Note: the PDK is modified. The flow below ran on IHP SG13G2 with a modified .lib file, in which the cells' delays, pin capacitances and power were randomly rescaled. The results are therefore not those of the original IHP SG13G2. The other PDK files (.lef, .gds, wire RC) are unchanged.

--- config.mk ---
export PLATFORM = ihp-sg13g2
export DESIGN_NAME = shiftregister_rotate_controller
export DESIGN_NICKNAME = d
export VERILOG_FILES = /design/src/rtl/shiftreg_ctrl_pkg.sv /design/src/rtl/ring_register_datapath.sv /design/src/rtl/shiftregister_rotate_controller.sv
export SDC_FILE = /design/constraint.sdc
export NUM_CORES = 1
export LEC_CHECK = 0
export BUFFER_PORTS_ARGS = -buffer_cell sg13g2_buf_2
export CELL_PAD_IN_SITES_DETAIL_PLACEMENT = 1
export CELL_PAD_IN_SITES_GLOBAL_PLACEMENT = 1
export CORE_AREA = 30 30 93 96
export CTS_CLUSTER_SIZE = 6
export DETAILED_ROUTE_END_ITERATION = 8
export DIE_AREA = 0 0 123 126
export LIB_FILES = /design/modified/sg13g2_stdcell_typ_1p20V_25C.lib
export PLACE_DENSITY = 0.83
export SLEW_MARGIN = 5
export SYNTH_ARGS = -nofsm -noshare
export SYNTH_HDL_FRONTEND = slang
export SYNTH_SLANG_ARGS = --single-unit
--- constraint.sdc ---
create_clock -name clockpulse -period 1.1 [get_ports clockpulse]
set_input_delay 0.165 -clock clockpulse [delete_from_list [all_inputs] [get_ports clockpulse]]
set_output_delay 0.165 -clock clockpulse [all_outputs]
set_load 0.01 [all_outputs]
--- src/rtl/shiftreg_ctrl_pkg.sv ---
// shiftreg_ctrl_pkg: shared state encoding, default sizes and rotate-direction codes.
package shiftreg_ctrl_pkg;
  localparam int DEF_WIDTH = 5;
  localparam int DEF_COUNT_WIDTH = 4;
  localparam logic ROT_RIGHT = 1'b0;
  localparam logic ROT_LEFT = 1'b1;
  typedef enum logic [1:0] {
    IDLE  = 2'd0,
    SHIFT = 2'd1,
    DONE  = 2'd2
  } state_e;
endpackage

--- src/rtl/ring_register_datapath.sv ---
// ring_register_datapath: ring register with preset and one-step rotation.
// The complement output is registered alongside so both come straight from flops.
module ring_register_datapath
  import shiftreg_ctrl_pkg::*;
#(
  parameter int WIDTH = DEF_WIDTH
) (
  input  logic             clk,
  input  logic             clear,
  input  logic             load,
  input  logic [WIDTH-1:0] pattern,
  input  logic             shift_en,
  input  logic             dir,
  output logic [WIDTH-1:0] signal_q,
  output logic [WIDTH-1:0] signal_q_
);
  logic [WIDTH-1:0] ring_d;
  always_comb
    ring_d = load ? pattern
           : shift_en ? ((dir == ROT_LEFT) ? {signal_q[WIDTH-2:0], signal_q[WIDTH-1]}
                                           : {signal_q[0], signal_q[WIDTH-1:1]})
           : signal_q;
  always_ff @(posedge clk or posedge clear) begin
    if (clear) begin
      signal_q  <= '0;
      signal_q_ <= '1;
    end else begin
      signal_q  <= ring_d;
      signal_q_ <= ~ring_d;
    end
  end
endmodule

--- src/rtl/shiftregister_rotate_controller.sv ---
// shiftregister_rotate_controller: presets a ring register, rotates it a programmed number of steps with hold.
// Define ROTATE_DIR_EN to add the dir input (0 = right, 1 = left), sampled on every shift edge.
module shiftregister_rotate_controller
  import shiftreg_ctrl_pkg::*;
#(
  parameter int WIDTH       = DEF_WIDTH,
  parameter int COUNT_WIDTH = DEF_COUNT_WIDTH
) (
  input  logic                   clockpulse,
  input  logic                   clear,
  input  logic                   start,
  input  logic [WIDTH-1:0]       pattern,
  input  logic [COUNT_WIDTH-1:0] steps,
  input  logic                   hold,
`ifdef ROTATE_DIR_EN
  input  logic                   dir,
`endif
  output logic [WIDTH-1:0]       signal_q,
  output logic [WIDTH-1:0]       signal_q_,
  output logic                   busy,
  output logic                   done,
  output logic [COUNT_WIDTH-1:0] remaining
);
  state_e                 state_q;
  logic [COUNT_WIDTH-1:0] remaining_q;
  logic                   busy_q;
  logic                   done_q;
  logic                   load;
  logic                   shift_en;
  logic                   rot_dir;
`ifdef ROTATE_DIR_EN
  assign rot_dir = dir;
`else
  assign rot_dir = ROT_RIGHT;
`endif
  assign load      = (state_q == IDLE) && start;
  assign shift_en  = (state_q == SHIFT) && !hold && (remaining_q != '0);
  assign remaining = remaining_q;
  assign busy      = busy_q;
  assign done      = done_q;
  always_ff @(posedge clockpulse or posedge clear) begin
    if (clear) begin
      state_q     <= IDLE;
      remaining_q <= '0;
      busy_q      <= 1'b0;
      done_q      <= 1'b0;
    end else begin
      case (state_q)
        IDLE: if (start) begin
          remaining_q <= steps;
          state_q     <= (steps != '0) ? SHIFT : DONE;
          busy_q      <= (steps != '0);
          done_q      <= (steps == '0);
        end
        SHIFT: if (!hold) begin
          remaining_q <= (remaining_q != '0) ? remaining_q - 1'b1 : '0;
          if (remaining_q <= COUNT_WIDTH'(1)) begin
            state_q <= DONE;
            busy_q  <= 1'b0;
            done_q  <= 1'b1;
          end
        end
        DONE: begin
          state_q <= IDLE;
          done_q  <= 1'b0;
        end
        default: begin
          state_q <= IDLE;
          busy_q  <= 1'b0;
          done_q  <= 1'b0;
        end
      endcase
    end
  end
  ring_register_datapath #(.WIDTH(WIDTH)) u_ring (
    .clk      (clockpulse),
    .clear    (clear),
    .load     (load),
    .pattern  (pattern),
    .shift_en (shift_en),
    .dir      (rot_dir),
    .signal_q (signal_q),
    .signal_q_(signal_q_)
  );
endmodule

--- ihp-sg13g2_excerpts/config.mk ---
# From ihp-sg13g2/config.mk (excerpt)
# A value set with ?= is a default, which the design's own settings replace.
export DONT_USE_CELLS += \
sg13g2_lgcp_1 \
sg13g2_sighold \
sg13g2_slgcp_1 \
sg13g2_dfrbp_2
export IO_PLACER_V ?= Metal2
export IO_PLACER_H ?= Metal3
export CORE_MARGIN ?= 17.5
export PLACE_DENSITY ?= 0.65
export MIN_ROUTING_LAYER    ?= Metal2
export MAX_ROUTING_LAYER    ?= Metal5
--- ihp-sg13g2_excerpts/tech.lef ---
# From ihp-sg13g2/lef/sg13g2_tech.lef (excerpt)
LAYER Metal2
  TYPE ROUTING ;
  DIRECTION VERTICAL ;
  PITCH 0.48 ;
  WIDTH 0.20 ;
END Metal2
LAYER Metal3
  TYPE ROUTING ;
  DIRECTION HORIZONTAL ;
  PITCH 0.42 ;
  WIDTH 0.20 ;
END Metal3
LAYER Metal4
  TYPE ROUTING ;
  DIRECTION VERTICAL ;
  PITCH 0.48 ;
  WIDTH 0.20 ;
END Metal4
LAYER Metal5
  TYPE ROUTING ;
  DIRECTION HORIZONTAL ;
  PITCH 0.42 ;
  WIDTH 0.20 ;
END Metal5
# From ihp-sg13g2/lef/sg13g2_stdcell.lef (excerpt)
SITE CoreSite
  CLASS CORE ;
  SIZE 0.48 BY 3.78 ;
END CoreSite
--- ihp-sg13g2_excerpts/setRC.tcl ---
# From ihp-sg13g2/setRC.tcl (excerpt)
# kohm/um and pF/um, for estimates until the routed wires are extracted.
set_layer_rc -layer Metal2 -resistance 2.53519E-03 -capacitance 1.69121E-04
set_layer_rc -layer Metal3 -resistance 1.54329E-03 -capacitance 1.82832E-04
set_layer_rc -layer Metal4 -resistance 6.31424E-04 -capacitance 1.66454E-04
set_layer_rc -layer Metal5 -resistance 6.84051E-04 -capacitance 8.57431E-05
set_wire_rc -signal -resistance 2.07259E-03 -capacitance 1.73072E-04
set_wire_rc -clock -resistance 2.48603E-03 -capacitance 1.44812E-04
--- ihp-sg13g2_excerpts/modified/cells.lib ---
/* modified .lib (not the original values) */
/* Excerpt of the modified library that the flow read. It holds, for a selection of cell families,
   the type with the most total area after synthesis. It also covers part of the worst setup path
   after synthesis. Delay tables are given for some arcs of that path, cut to the rows and columns
   near its slews and loads. Where several tables fit an arc's edges, the slowest sets its delay;
   tables that set no delay on this path are left out. The other tables are samples, cut to their
   first index points. Other cells, attributes and tables are omitted. */
/* /design/modified/sg13g2_stdcell_typ_1p20V_25C.lib (modified) */
library (sg13g2_stdcell_typ_1p20V_25C) {
  delay_model : table_lookup;
  capacitive_load_unit (1,pf);
  leakage_power_unit : "1pW";
  time_unit : "1ns";
  voltage_unit : "1V";
  nom_voltage : 1.2;
  power_lut_template (POWER_7x7ds1) {
    variable_1 : input_transition_time;
    variable_2 : total_output_net_capacitance;
  }
  lu_table_template (TIMING_DELAY_7x7ds1) {
    variable_1 : input_net_transition;
    variable_2 : total_output_net_capacitance;
  }
  power_lut_template (passive_POWER_7x1ds1) {
    variable_1 : input_transition_time;
  }
  cell (sg13g2_a22oi_1) {
    area : 10.8486;
    cell_leakage_power : 87.485;
    pin (Y) {
      direction : "output";
      function : "!((A1*A2)+(B1*B2))";
      max_capacitance : 0.3;
      timing () {
        related_pin : "A1";
        timing_sense : negative_unate;
        timing_type : combinational;
        cell_rise (TIMING_DELAY_7x7ds1) {
          index_1 ("0.0186, 0.0966, 0.174");
          index_2 ("0.001, 0.0234, 0.039");
          values ( \
            "0.0302822, 0.103908, 0.154415", \
            "0.0459357, 0.122559, 0.173275", \
            "0.0552443, 0.138084, 0.189254" \
          );
        }
      }
      internal_power () {
        related_pin : "B2";
        rise_power (POWER_7x7ds1) {
          index_1 ("0.0186, 0.0966");
          index_2 ("0.001, 0.0234");
          values ( \
            "0.00253527, 0.00277467", \
            "0.00227583, 0.00255314" \
          );
        }
      }
    }
    pin (A1) {
      direction : "input";
      capacitance : 0.00282429;
      rise_capacitance : 0.00280332;
      fall_capacitance : 0.00284525;
    }
    pin (A2) {
      direction : "input";
      capacitance : 0.00281708;
      rise_capacitance : 0.00286382;
      fall_capacitance : 0.00277034;
    }
    pin (B1) {
      direction : "input";
      capacitance : 0.00276446;
      rise_capacitance : 0.0028893;
      fall_capacitance : 0.00263964;
    }
    pin (B2) {
      direction : "input";
      capacitance : 0.002744;
      rise_capacitance : 0.0028017;
      fall_capacitance : 0.00268632;
    }
  }
  cell (sg13g2_buf_4) {
    area : 14.5152;
    cell_leakage_power : 333.98;
    pin (X) {
      direction : "output";
      function : "A";
      max_capacitance : 1.2;
      timing () {
        related_pin : "A";
        timing_sense : positive_unate;
        timing_type : combinational;
        cell_fall (TIMING_DELAY_7x7ds1) {
          index_1 ("0.0186, 0.0966, 0.174");
          index_2 ("0.001, 0.0936");
          values ( \
            "0.0668157, 0.135511", \
            "0.106834, 0.176609", \
            "0.133242, 0.205248" \
          );
        }
      }
    }
    pin (A) {
      direction : "input";
      capacitance : 0.00436854;
      rise_capacitance : 0.00455386;
      fall_capacitance : 0.00418323;
    }
  }
  cell (sg13g2_dfrbpq_1) {
    area : 48.9888;
    cell_leakage_power : 403.308;
    pin (Q) {
      direction : "output";
      function : "IQ";
      max_capacitance : 0.3;
      timing () {
        related_pin : "CLK";
        timing_sense : non_unate;
        timing_type : rising_edge;
        cell_fall (TIMING_DELAY_7x7ds1) {
          index_1 ("0.0186, 0.0966, 0.174");
          index_2 ("0.001, 0.0234");
          values ( \
            "0.126514, 0.171477", \
            "0.157353, 0.202419", \
            "0.178085, 0.223128" \
          );
        }
      }
    }
    pin (CLK) {
      direction : "input";
      capacitance : 0.00315744;
      rise_capacitance : 0.00338506;
      fall_capacitance : 0.00289187;
      internal_power () {
        rise_power (passive_POWER_7x1ds1) {
          index_1 ("0.0186, 0.0966");
          values ( \
            "0.0150236, 0.0144983" \
          );
        }
      }
    }
    pin (D) {
      direction : "input";
      capacitance : 0.00161837;
      rise_capacitance : 0.00160686;
      fall_capacitance : 0.00162988;
    }
    pin (RESET_B) {
      direction : "input";
      capacitance : 0.00579879;
      rise_capacitance : 0.00581011;
      fall_capacitance : 0.00578935;
    }
    ff (IQ,IQN) {
      clear : "RESET_B'";
      clocked_on : "CLK";
      next_state : "D";
    }
  }
  cell (sg13g2_inv_1) {
    area : 5.4432;
    cell_leakage_power : 48.5125;
    pin (Y) {
      direction : "output";
      function : "!(A)";
      max_capacitance : 0.3;
      timing () {
        related_pin : "A";
        timing_sense : negative_unate;
        timing_type : combinational;
        cell_rise (TIMING_DELAY_7x7ds1) {
          index_1 ("0.0186, 0.0966, 0.174");
          index_2 ("0.001, 0.0234, 0.039");
          values ( \
            "0.0152179, 0.0628237, 0.0948214", \
            "0.0294767, 0.0942605, 0.127533", \
            "0.0365999, 0.119162, 0.156315" \
          );
        }
      }
    }
    pin (A) {
      direction : "input";
      capacitance : 0.00312552;
      rise_capacitance : 0.00318193;
      fall_capacitance : 0.00306912;
    }
  }
  cell (sg13g2_mux2_2) {
    area : 19.9584;
    cell_leakage_power : 197.947;
    pin (X) {
      direction : "output";
      function : "(!S*A0)+(S*A1)";
      max_capacitance : 0.6;
      timing () {
        related_pin : "S";
        timing_sense : negative_unate;
        timing_type : combinational;
        when : "(A0 * !A1)";
        cell_fall (TIMING_DELAY_7x7ds1) {
          index_1 ("0.0966, 0.174, 0.3294");
          index_2 ("0.001, 0.0468");
          values ( \
            "0.133389, 0.187792", \
            "0.148091, 0.20236", \
            "0.169234, 0.223473" \
          );
        }
      }
    }
    pin (A0) {
      direction : "input";
      capacitance : 0.00307701;
      rise_capacitance : 0.00312082;
      fall_capacitance : 0.00303319;
    }
    pin (A1) {
      direction : "input";
      capacitance : 0.00319155;
      rise_capacitance : 0.00323552;
      fall_capacitance : 0.00314758;
    }
    pin (S) {
      direction : "input";
      capacitance : 0.00559682;
      rise_capacitance : 0.00564835;
      fall_capacitance : 0.00554528;
    }
  }
  cell (sg13g2_nand2_1) {
    area : 7.2576;
    cell_leakage_power : 64.9965;
    pin (Y) {
      direction : "output";
      function : "!(A*B)";
      max_capacitance : 0.3;
    }
    pin (A) {
      direction : "input";
      capacitance : 0.00253962;
      rise_capacitance : 0.00257632;
      fall_capacitance : 0.00250291;
    }
    pin (B) {
      direction : "input";
      capacitance : 0.00262075;
      rise_capacitance : 0.00272451;
      fall_capacitance : 0.00251698;
    }
  }
  cell (sg13g2_nand2b_1) {
    area : 9.072;
    pin (Y) {
      direction : "output";
      function : "!(!A_N*B)";
      max_capacitance : 0.3;
      timing () {
        related_pin : "A_N";
        timing_sense : positive_unate;
        timing_type : combinational;
        cell_fall (TIMING_DELAY_7x7ds1) {
          index_1 ("0.0186, 0.0966, 0.174");
          index_2 ("0.001, 0.0234");
          values ( \
            "0.0632768, 0.160273", \
            "0.0958067, 0.193402", \
            "0.115988, 0.213884" \
          );
        }
      }
    }
    pin (A_N) {
      direction : "input";
      capacitance : 0.00197312;
      rise_capacitance : 0.00199945;
      fall_capacitance : 0.00194679;
    }
    pin (B) {
      direction : "input";
      capacitance : 0.00266233;
      rise_capacitance : 0.00276646;
      fall_capacitance : 0.0025582;
    }
  }
  cell (sg13g2_nor2_1) {
    area : 7.2576;
    cell_leakage_power : 82.9235;
    pin (Y) {
      direction : "output";
      function : "!(A+B)";
      max_capacitance : 0.3;
    }
    pin (A) {
      direction : "input";
      capacitance : 0.00307109;
      rise_capacitance : 0.0030423;
      fall_capacitance : 0.00309987;
    }
    pin (B) {
      direction : "input";
      capacitance : 0.00294825;
      rise_capacitance : 0.0030227;
      fall_capacitance : 0.00287379;
    }
  }
  cell (sg13g2_nor3_2) {
    area : 16.3296;
    pin (Y) {
      direction : "output";
      function : "!(A+B+C)";
      max_capacitance : 0.6;
      timing () {
        related_pin : "B";
        timing_sense : negative_unate;
        timing_type : combinational;
        cell_rise (TIMING_DELAY_7x7ds1) {
          index_1 ("0.0186, 0.0966");
          index_2 ("0.001, 0.0468, 0.078");
          values ( \
            "0.0401125, 0.167025, 0.25212", \
            "0.055331, 0.185063, 0.270494" \
          );
        }
      }
    }
    pin (A) {
      direction : "input";
      capacitance : 0.00581729;
      rise_capacitance : 0.00575085;
      fall_capacitance : 0.00588372;
    }
    pin (B) {
      direction : "input";
      capacitance : 0.00580932;
      rise_capacitance : 0.00580765;
      fall_capacitance : 0.00581097;
    }
    pin (C) {
      direction : "input";
      capacitance : 0.00562757;
      rise_capacitance : 0.00580058;
      fall_capacitance : 0.00545455;
    }
  }
  cell (sg13g2_o21ai_1) {
    area : 9.072;
    cell_leakage_power : 124.107;
    pin (Y) {
      direction : "output";
      function : "!((A1+A2)*B1)";
      max_capacitance : 0.3;
      timing () {
        related_pin : "A1";
        timing_sense : negative_unate;
        timing_type : combinational;
        cell_rise (TIMING_DELAY_7x7ds1) {
          index_1 ("0.0186, 0.0966, 0.174");
          index_2 ("0.001, 0.0234");
          values ( \
            "0.0521364, 0.174429", \
            "0.0743717, 0.199705", \
            "0.0888295, 0.221337" \
          );
        }
      }
      internal_power () {
        related_pin : "B1";
        rise_power (POWER_7x7ds1) {
          index_1 ("0.0186, 0.0966");
          index_2 ("0.001, 0.0234");
          values ( \
            "0.00158805, 0.00206962", \
            "0.00144423, 0.0018483" \
          );
        }
      }
    }
    pin (A1) {
      direction : "input";
      capacitance : 0.00330412;
      rise_capacitance : 0.0033949;
      fall_capacitance : 0.00321334;
    }
    pin (A2) {
      direction : "input";
      capacitance : 0.00327379;
      rise_capacitance : 0.00345699;
      fall_capacitance : 0.00309059;
    }
    pin (B1) {
      direction : "input";
      capacitance : 0.00314544;
      rise_capacitance : 0.00323363;
      fall_capacitance : 0.00305725;
    }
  }
  cell (sg13g2_or2_2) {
    area : 10.8864;
    cell_leakage_power : 203.424;
    pin (X) {
      direction : "output";
      function : "(A+B)";
      max_capacitance : 0.6;
      timing () {
        related_pin : "A";
        timing_sense : positive_unate;
        timing_type : combinational;
        cell_rise (TIMING_DELAY_7x7ds1) {
          index_1 ("0.0186, 0.0966");
          index_2 ("0.001, 0.0468");
          values ( \
            "0.0446069, 0.0925853", \
            "0.0724417, 0.120935" \
          );
        }
      }
    }
    pin (A) {
      direction : "input";
      capacitance : 0.00302099;
      rise_capacitance : 0.00300658;
      fall_capacitance : 0.00303542;
    }
    pin (B) {
      direction : "input";
      capacitance : 0.00280886;
      rise_capacitance : 0.00287332;
      fall_capacitance : 0.0027444;
    }
  }
}
Results with the modified .lib:
# After elaboration in Yosys (flattened, before gate mapping)
# Cells that the tools add are included.
# totals
ff_bits,18
in_bits,13
out_inout_bits,16
# op_classes
n_addsub,1
order_cmp,1
eq_ne,5
n_mux,19
bitwise,2
reduce_logical,12
# ops
operator,count
$mux W4,3
$mux W5,2
$mux W2,4
$pmux W4 S2,1
$reduce_bool A4 Y1,2
$mux W1,6
$reduce_and A3 Y1,2
$not A5 Y5,1
$le A4 B1 Y1 const B,1
$logic_not A4 Y1,1
$ne A2 B2 Y1 const B,2
$pmux W2 S2,1
$reduce_and A4 Y1,1
$sub A4 B1 Y4 const B,1
$logic_and A1 B1 Y1,3
$pmux W1 S3,1
$eq A2 B1 Y1 const B,1
$eq A2 B2 Y1 const B,1
$logic_not A2 Y1,1
$ne A2 B1 Y1 const B,1
$pmux W1 S2,1
$reduce_bool A2 Y1,1
$logic_not A1 Y1,1
$not A1 Y1,1

# Logic depth before layout (Yosys ltp)
# depth
word_depth,6
ltp_mapped,5
depth_no_buf,4

# By module
# From an unflattened synthesis, not the netlist that was laid out.
# hier_totals
hier_cells,93
area_unflattened_um2,1647.4
# modules_own_cells
mod,instances,cells_per_inst,area_per_inst_um2
ring_register_datapath,1,41,912.6
shiftregister_rotate_controller,1,52,734.8

# Least setup slack after synthesis
# OpenSTA, ideal clock, no wires.
# synth_timing
path_kind,register -> register
from,register state_q[1]
to,register u_ring.signal_q[3]
setup_time_ns,0.098
arrival_ns,0.623
required_ns,1.002
path_slack_ns,0.379
stages_incl_launch_ff,5
synth_period_minus_slack_ns,0.721
path_cell_list,dfrbpq_1 -> nand2b_1 -> buf_4 -> nor3_2 -> mux2_2
# synth_between
elab_chain_cells,5
elab_cells_between_ends,7
cone_classes,eq/ne: 1; mux: 2; reduce/logical: 4
# synth_rtl
element,line_no,rtl
"start, declared",shiftregister_rotate_controller.sv:24,state_e state_q;
"start signal, assigned",shiftregister_rotate_controller.sv:51,state_q <= (steps != '0) ? SHIFT : DONE;
$eq A2 B1 Y1,shiftregister_rotate_controller.sv:37,assign shift_en = (state_q == SHIFT) && !hold && (remaining_q != '0);
$logic_and A1 B1 Y1 (2 in series),shiftregister_rotate_controller.sv:37,
$mux W5,ring_register_datapath.sv:20,": shift_en ? ((dir == ROT_LEFT) ? {signal_q[WIDTH-2:0], signal_q[WIDTH-1]}"
$mux W5 *,ring_register_datapath.sv:19,ring_d = load ? pattern
"end signal, assigned",ring_register_datapath.sv:28,signal_q <= ring_d;
"end, declared",ring_register_datapath.sv:14,"output logic [WIDTH-1:0] signal_q,"
# Every way passes the cells marked *; elsewhere a longest branch is shown, timed or not.
# A chain may end at the register's enable or synchronous reset.

# Worst setup path in the final report
# layout_timing
from,register state_q[0]
to,register remaining_q[0] (netlist: remaining[0])
# layout_between
elab_chain_cells,3
elab_cells_between_ends,7
cone_classes,eq/ne: 3; mux: 1; reduce/logical: 3
# layout_rtl
element,line_no,rtl
$eq A2 B1 Y1 or $logic_not A2 Y1 (tied branches),shiftregister_rotate_controller.sv:48,case (state_q)
$ne A2 B2 Y1 (no source line) or $reduce_bool A2 Y1 (tied branches),n/a,
$reduce_and A3 Y1 (no source line),n/a,
"end signal, assigned",shiftregister_rotate_controller.sv:50,remaining_q <= steps;
"end signal, assigned",shiftregister_rotate_controller.sv:56,remaining_q <= (remaining_q != '0) ? remaining_q - 1'b1 : '0;
"end, declared",shiftregister_rotate_controller.sv:25,logic [COUNT_WIDTH-1:0] remaining_q;
# Several ways; a longest one is shown, not always the timed one.

# Use of the excerpt's cells after synthesis
# synth_cells_by_type
cell_type,count,total_area_um2
dfrbpq_1,17,832.8
o21ai_1,14,127.0
a22oi_1,7,75.9
inv_1,12,65.3
nor2_1,9,65.3
mux2_2,2,39.9
nand2_1,4,29.0
nand2b_1,3,27.2
nor3_2,1,16.3
buf_4,1,14.5
or2_2,1,10.9
types not in the excerpt (7),18,177.8
all cells,89,1482.1

# Worst setup path after synthesis, arc by arc
# OpenSTA, ideal clock, no wires.
# synth_launch
path_kind,register -> register
launch_clk_at_ns,0.0000
# synth_arcs
cell_type,pins,edges,input_transition_ns,load_cap_pF,cell_delay_ns,out_arrival_ns
dfrbpq_1,CLK->Q,rise->fall,0.0000,0.0233,0.1638,0.1638
nand2b_1,A_N->Y,fall->fall,0.0642,0.0042,0.0961,0.2599
buf_4,A->X,fall->fall,0.0466,0.0314,0.1039,0.3638
nor3_2,B->Y,fall->rise,0.0420,0.0277,0.1192,0.4830
mux2_2,S->X,rise->fall,0.1282,0.0016,0.1401,0.6232
# synth_capture
arrival_ns,0.6232
required_ns,1.0022
path_slack_ns,0.3790

Results with the modified .lib:
==> results.sh <==
export IMPL_outcome="finished, final reports clean"
export IMPL_worst_setup_path_type="reg -> reg"
export IMPL_place_port_buffers=28
export IMPL_synth_seq_area_share=0.5619
export IMPL_wl_per_cell_um=26.73
export IMPL_most_common_layout_cells="sg13g2_buf_2 (34), sg13g2_dfrbpq_1 (17), sg13g2_inv_1 (15)"
export IMPL_dr_first_iter_drc_count=39
export IMPL_tapcell_inserted=0
export IMPL_nature_of_the_critical_path_startpoint="flip-flop"
export IMPL_ys_seq_elements=17
export IMPL_number_of_nets_at_the_end_of_the_flow=140
export IMPL_postCtsResizedCells=0
export IMPL_p_switching_w=0.0007777
export IMPL_metal3_length_mm=1.129
export IMPL_grt_first_pass_wirelength_mm=4.932
export IMPL_cell_leakage_power_nw=118.2
export IMPL_hold_viol=0
export IMPL_finalSetupTns_ns=0
export IMPL_cts_repair_timing_setup_buffer_count=0
export IMPL_dieArea_um2=15500
export IMPL_overall_fraction_of_global_route_tracks_in_use=0.03028
export IMPL_pin_count=29
export IMPL_grt_start_max_net_pins=9
export IMPL_design_core_area_um2=4010
export IMPL_floorplan_rows=17
export IMPL_clock_latency_ns=0.21
export IMPL_synth_fp_nets=102
export IMPL_final_antenna_net_count=0
export IMPL_cts_buffer_count=5
export IMPL_global_placement_routability_congestion=0.4835
export IMPL_netSwitchingFraction=0.2578
export IMPL_timing_final_crit_period_ns=0.7873
export IMPL_detailedRoute_firstPassIterationCount=4
export IMPL_cts_tree="done"
export IMPL_cts_reportedPaths_clkPinSlew_ns=0.07
export IMPL_fanout_violations=0
export IMPL_worst_max_slew_pin_slew_ns=0.2364
export IMPL_cts_hold_buffers=0
export IMPL_comb_power_share=0.294
export IMPL_finish_cell_count_without_fillers=128
export IMPL_rsz0062_at_grt="no"
export IMPL_drive_above_1_share=0.3047
export IMPL_worstHoldPathType="in -> reg"
export IMPL_cellPowerDensity_nw_per_um2=1663
export IMPL_starting_density_of_the_core=0.3697
export IMPL_wl_mm=3.421
export IMPL_initial_antenna_violation_count=0
export IMPL_max_slew_margin=0.9057
export IMPL_die_width_um=123
export IMPL_period_share=0.7158
export IMPL_multi_input_area_um2=569.7
export IMPL_wl_metal4_um=27
export IMPL_timing_final_max_slew_violations=0
export IMPL_ys_warnings_count=1
export IMPL_ff_latch_area_um2=832.8
export IMPL_dp_cells=120
export IMPL_distinct_cell_type_count_of_the_synthesized_netlist=18
export IMPL_most_common_library_cell_in_the_layout_ignoring_fill_and_taps="sg13g2_buf_2"
export IMPL_netlist_instances=89
export IMPL_synth_avg_cell_area_um2=16.66
export IMPL_htree_num_levels=2
export IMPL_p_seq_frac=0.618
export IMPL_numClockSinks=17
export IMPL_vias=730
export IMPL_clk_root_buffer_cell="sg13g2_buf_2"
export IMPL_area_growth_synth_to_final_pct=22.40
export IMPL_clock_power_share=0.088
export IMPL_fillers=294
export IMPL_remaining_drc_errors=0
export IMPL_metal2_length_mm=2.263
export IMPL_critPathCaptureType="flip-flop"
export IMPL_via_count_of_the_first_global_routing_pass=729
export IMPL_setup_clock_skew_after_layout_ns=0.005463
export IMPL_maxCapViolations=0
export IMPL_routed_via_density=5.703
export IMPL_antennaDiodeCount=0
export IMPL_overflow=0
export IMPL_crit_path_max_fanout=8
export IMPL_die_height_um=126
export IMPL_synthesized_area_um2=1482
export IMPL_layout_core_utilization=0.4525
export IMPL_setup_violations=0
export IMPL_clk_path_buf_depth=2
export IMPL_fmax_mhz=1270
export IMPL_p_int_w=0.002239
export IMPL_detailed_placer_s_ending_hpwl_mm=2.857
export IMPL_timing_critical_path_arrival_ns=0.90
export IMPL_timing_critical_path_required_ns=1.21
export IMPL_ir_drop_uv=7063
## state kept, by name (all words and copies together) (netlist names)
signal,cells
u_ring.signal_q,5
u_ring.signal_q_,5
remaining,4
state_q,2
busy,1
## final timing paths
path / start / to / slack [ns] / cells past startpoint
worst max-delay path: state_q[0] / remaining[0] / 0.31 / 5
worst min-delay path: pattern[2] / u_ring.signal_q[2] / 0.1 / 3
worst max register to register: state_q[0] / remaining[0] / 0.31 / 5
worst min register to register: state_q[1] / state_q[1] / 0.25 / 1
max in group asynchronous: clear / u_ring.signal_q_[1] / 0.64 / 3
min in group asynchronous: clear / u_ring.signal_q_[2] / 0.19 / 2
## power groups by stage
stage	registers (W)	logic, W	clock network, W
3_3_place_gp	0.00189	0.000873	0
4_1_cts	0.00187	0.000911	0.000275
6_report	0.00187	0.000886	0.000266
5_1_grt	0.00189	0.000997	0.000295
3_5_place_dp	0.00189	0.000910	0
2_1_floorplan	0.00188	0.000517	0
## worst max-delay path: stages (launching register included)
cell and delay [ns]:
sg13g2_dfrbpq_1 0.23, sg13g2_nand2b_1 0.14, sg13g2_buf_1 0.18, sg13g2_nor3_1 0.07, sg13g2_a21oi_1 0.02, sg13g2_o21ai_1 0.05
## cells by family after synthesis
| family | Yosys count | synth area share |
|---|---|---|
| AO/OA/AOI/OAI | 27 | 0.1737 |
| buffers and inverters | 13 | 0.05387 |
| flip-flops | 17 | 0.5619 |
| multiplexers | 3 | 0.03917 |
| AND/OR/NAND/NOR | 29 | 0.1714 |
## area by class of cell
cell class,instances,area share
Inverter,12,0.03600
Clock inverter,3,0.009000
Timing Repair Buffer,32,0.1570
Multi-Input combinational cell,59,0.3140
Clock buffer,5,0.02500
Sequential cell,17,0.4590
## per-stage QoR
| stage | setup WS (ns) | hold slack (ns) | total power, W | area, um2 |
|---|---|---|---|---|
| after global routing | 0.2436 | 0.07684 | 0.003185 | 1814 |
| after detailed placement | 0.3003 | 0.2361 | 0.002803 | 1753 |
| after CTS | 0.3051 | 0.09169 | 0.003058 | 1814 |
| final | 0.3127 | 0.09774 | 0.003017 | 1814 |
| after global placement | 0.3258 | 0.2387 | 0.002760 | 1753 |
| after floorplan | 0.3791 | 0.2385 | 0.002399 | 1482 |
## metal layers
| metal | up-vias | share of wire | track usage |
|---|---|---|---|
| Metal2 | 325 | 0.66 | 0.09172 |
| Metal1 | 395 | - | - |
| Metal5 | - | 0 | 0 |
| Metal4 | 0 | 0.0079 | 0 |
| Metal3 | 10 | 0.33 | 0.03670 |
## Yosys cell counts, drive strengths merged
library cell,count,area [um2]
dfrbpq,17,832.8
o21ai,14,127.0
inv,12,65.32
nor2,10,76.20
a22oi,7,75.94
a21oi,6,54.43
nor3,6,61.69
nand2,4,29.03
mux2,3,58.06
nand2b,3,27.22
nor2b,2,18.14
nor4,2,21.77
or2,2,19.96
buf,1,14.52
(Power assumes the default switching activity.)
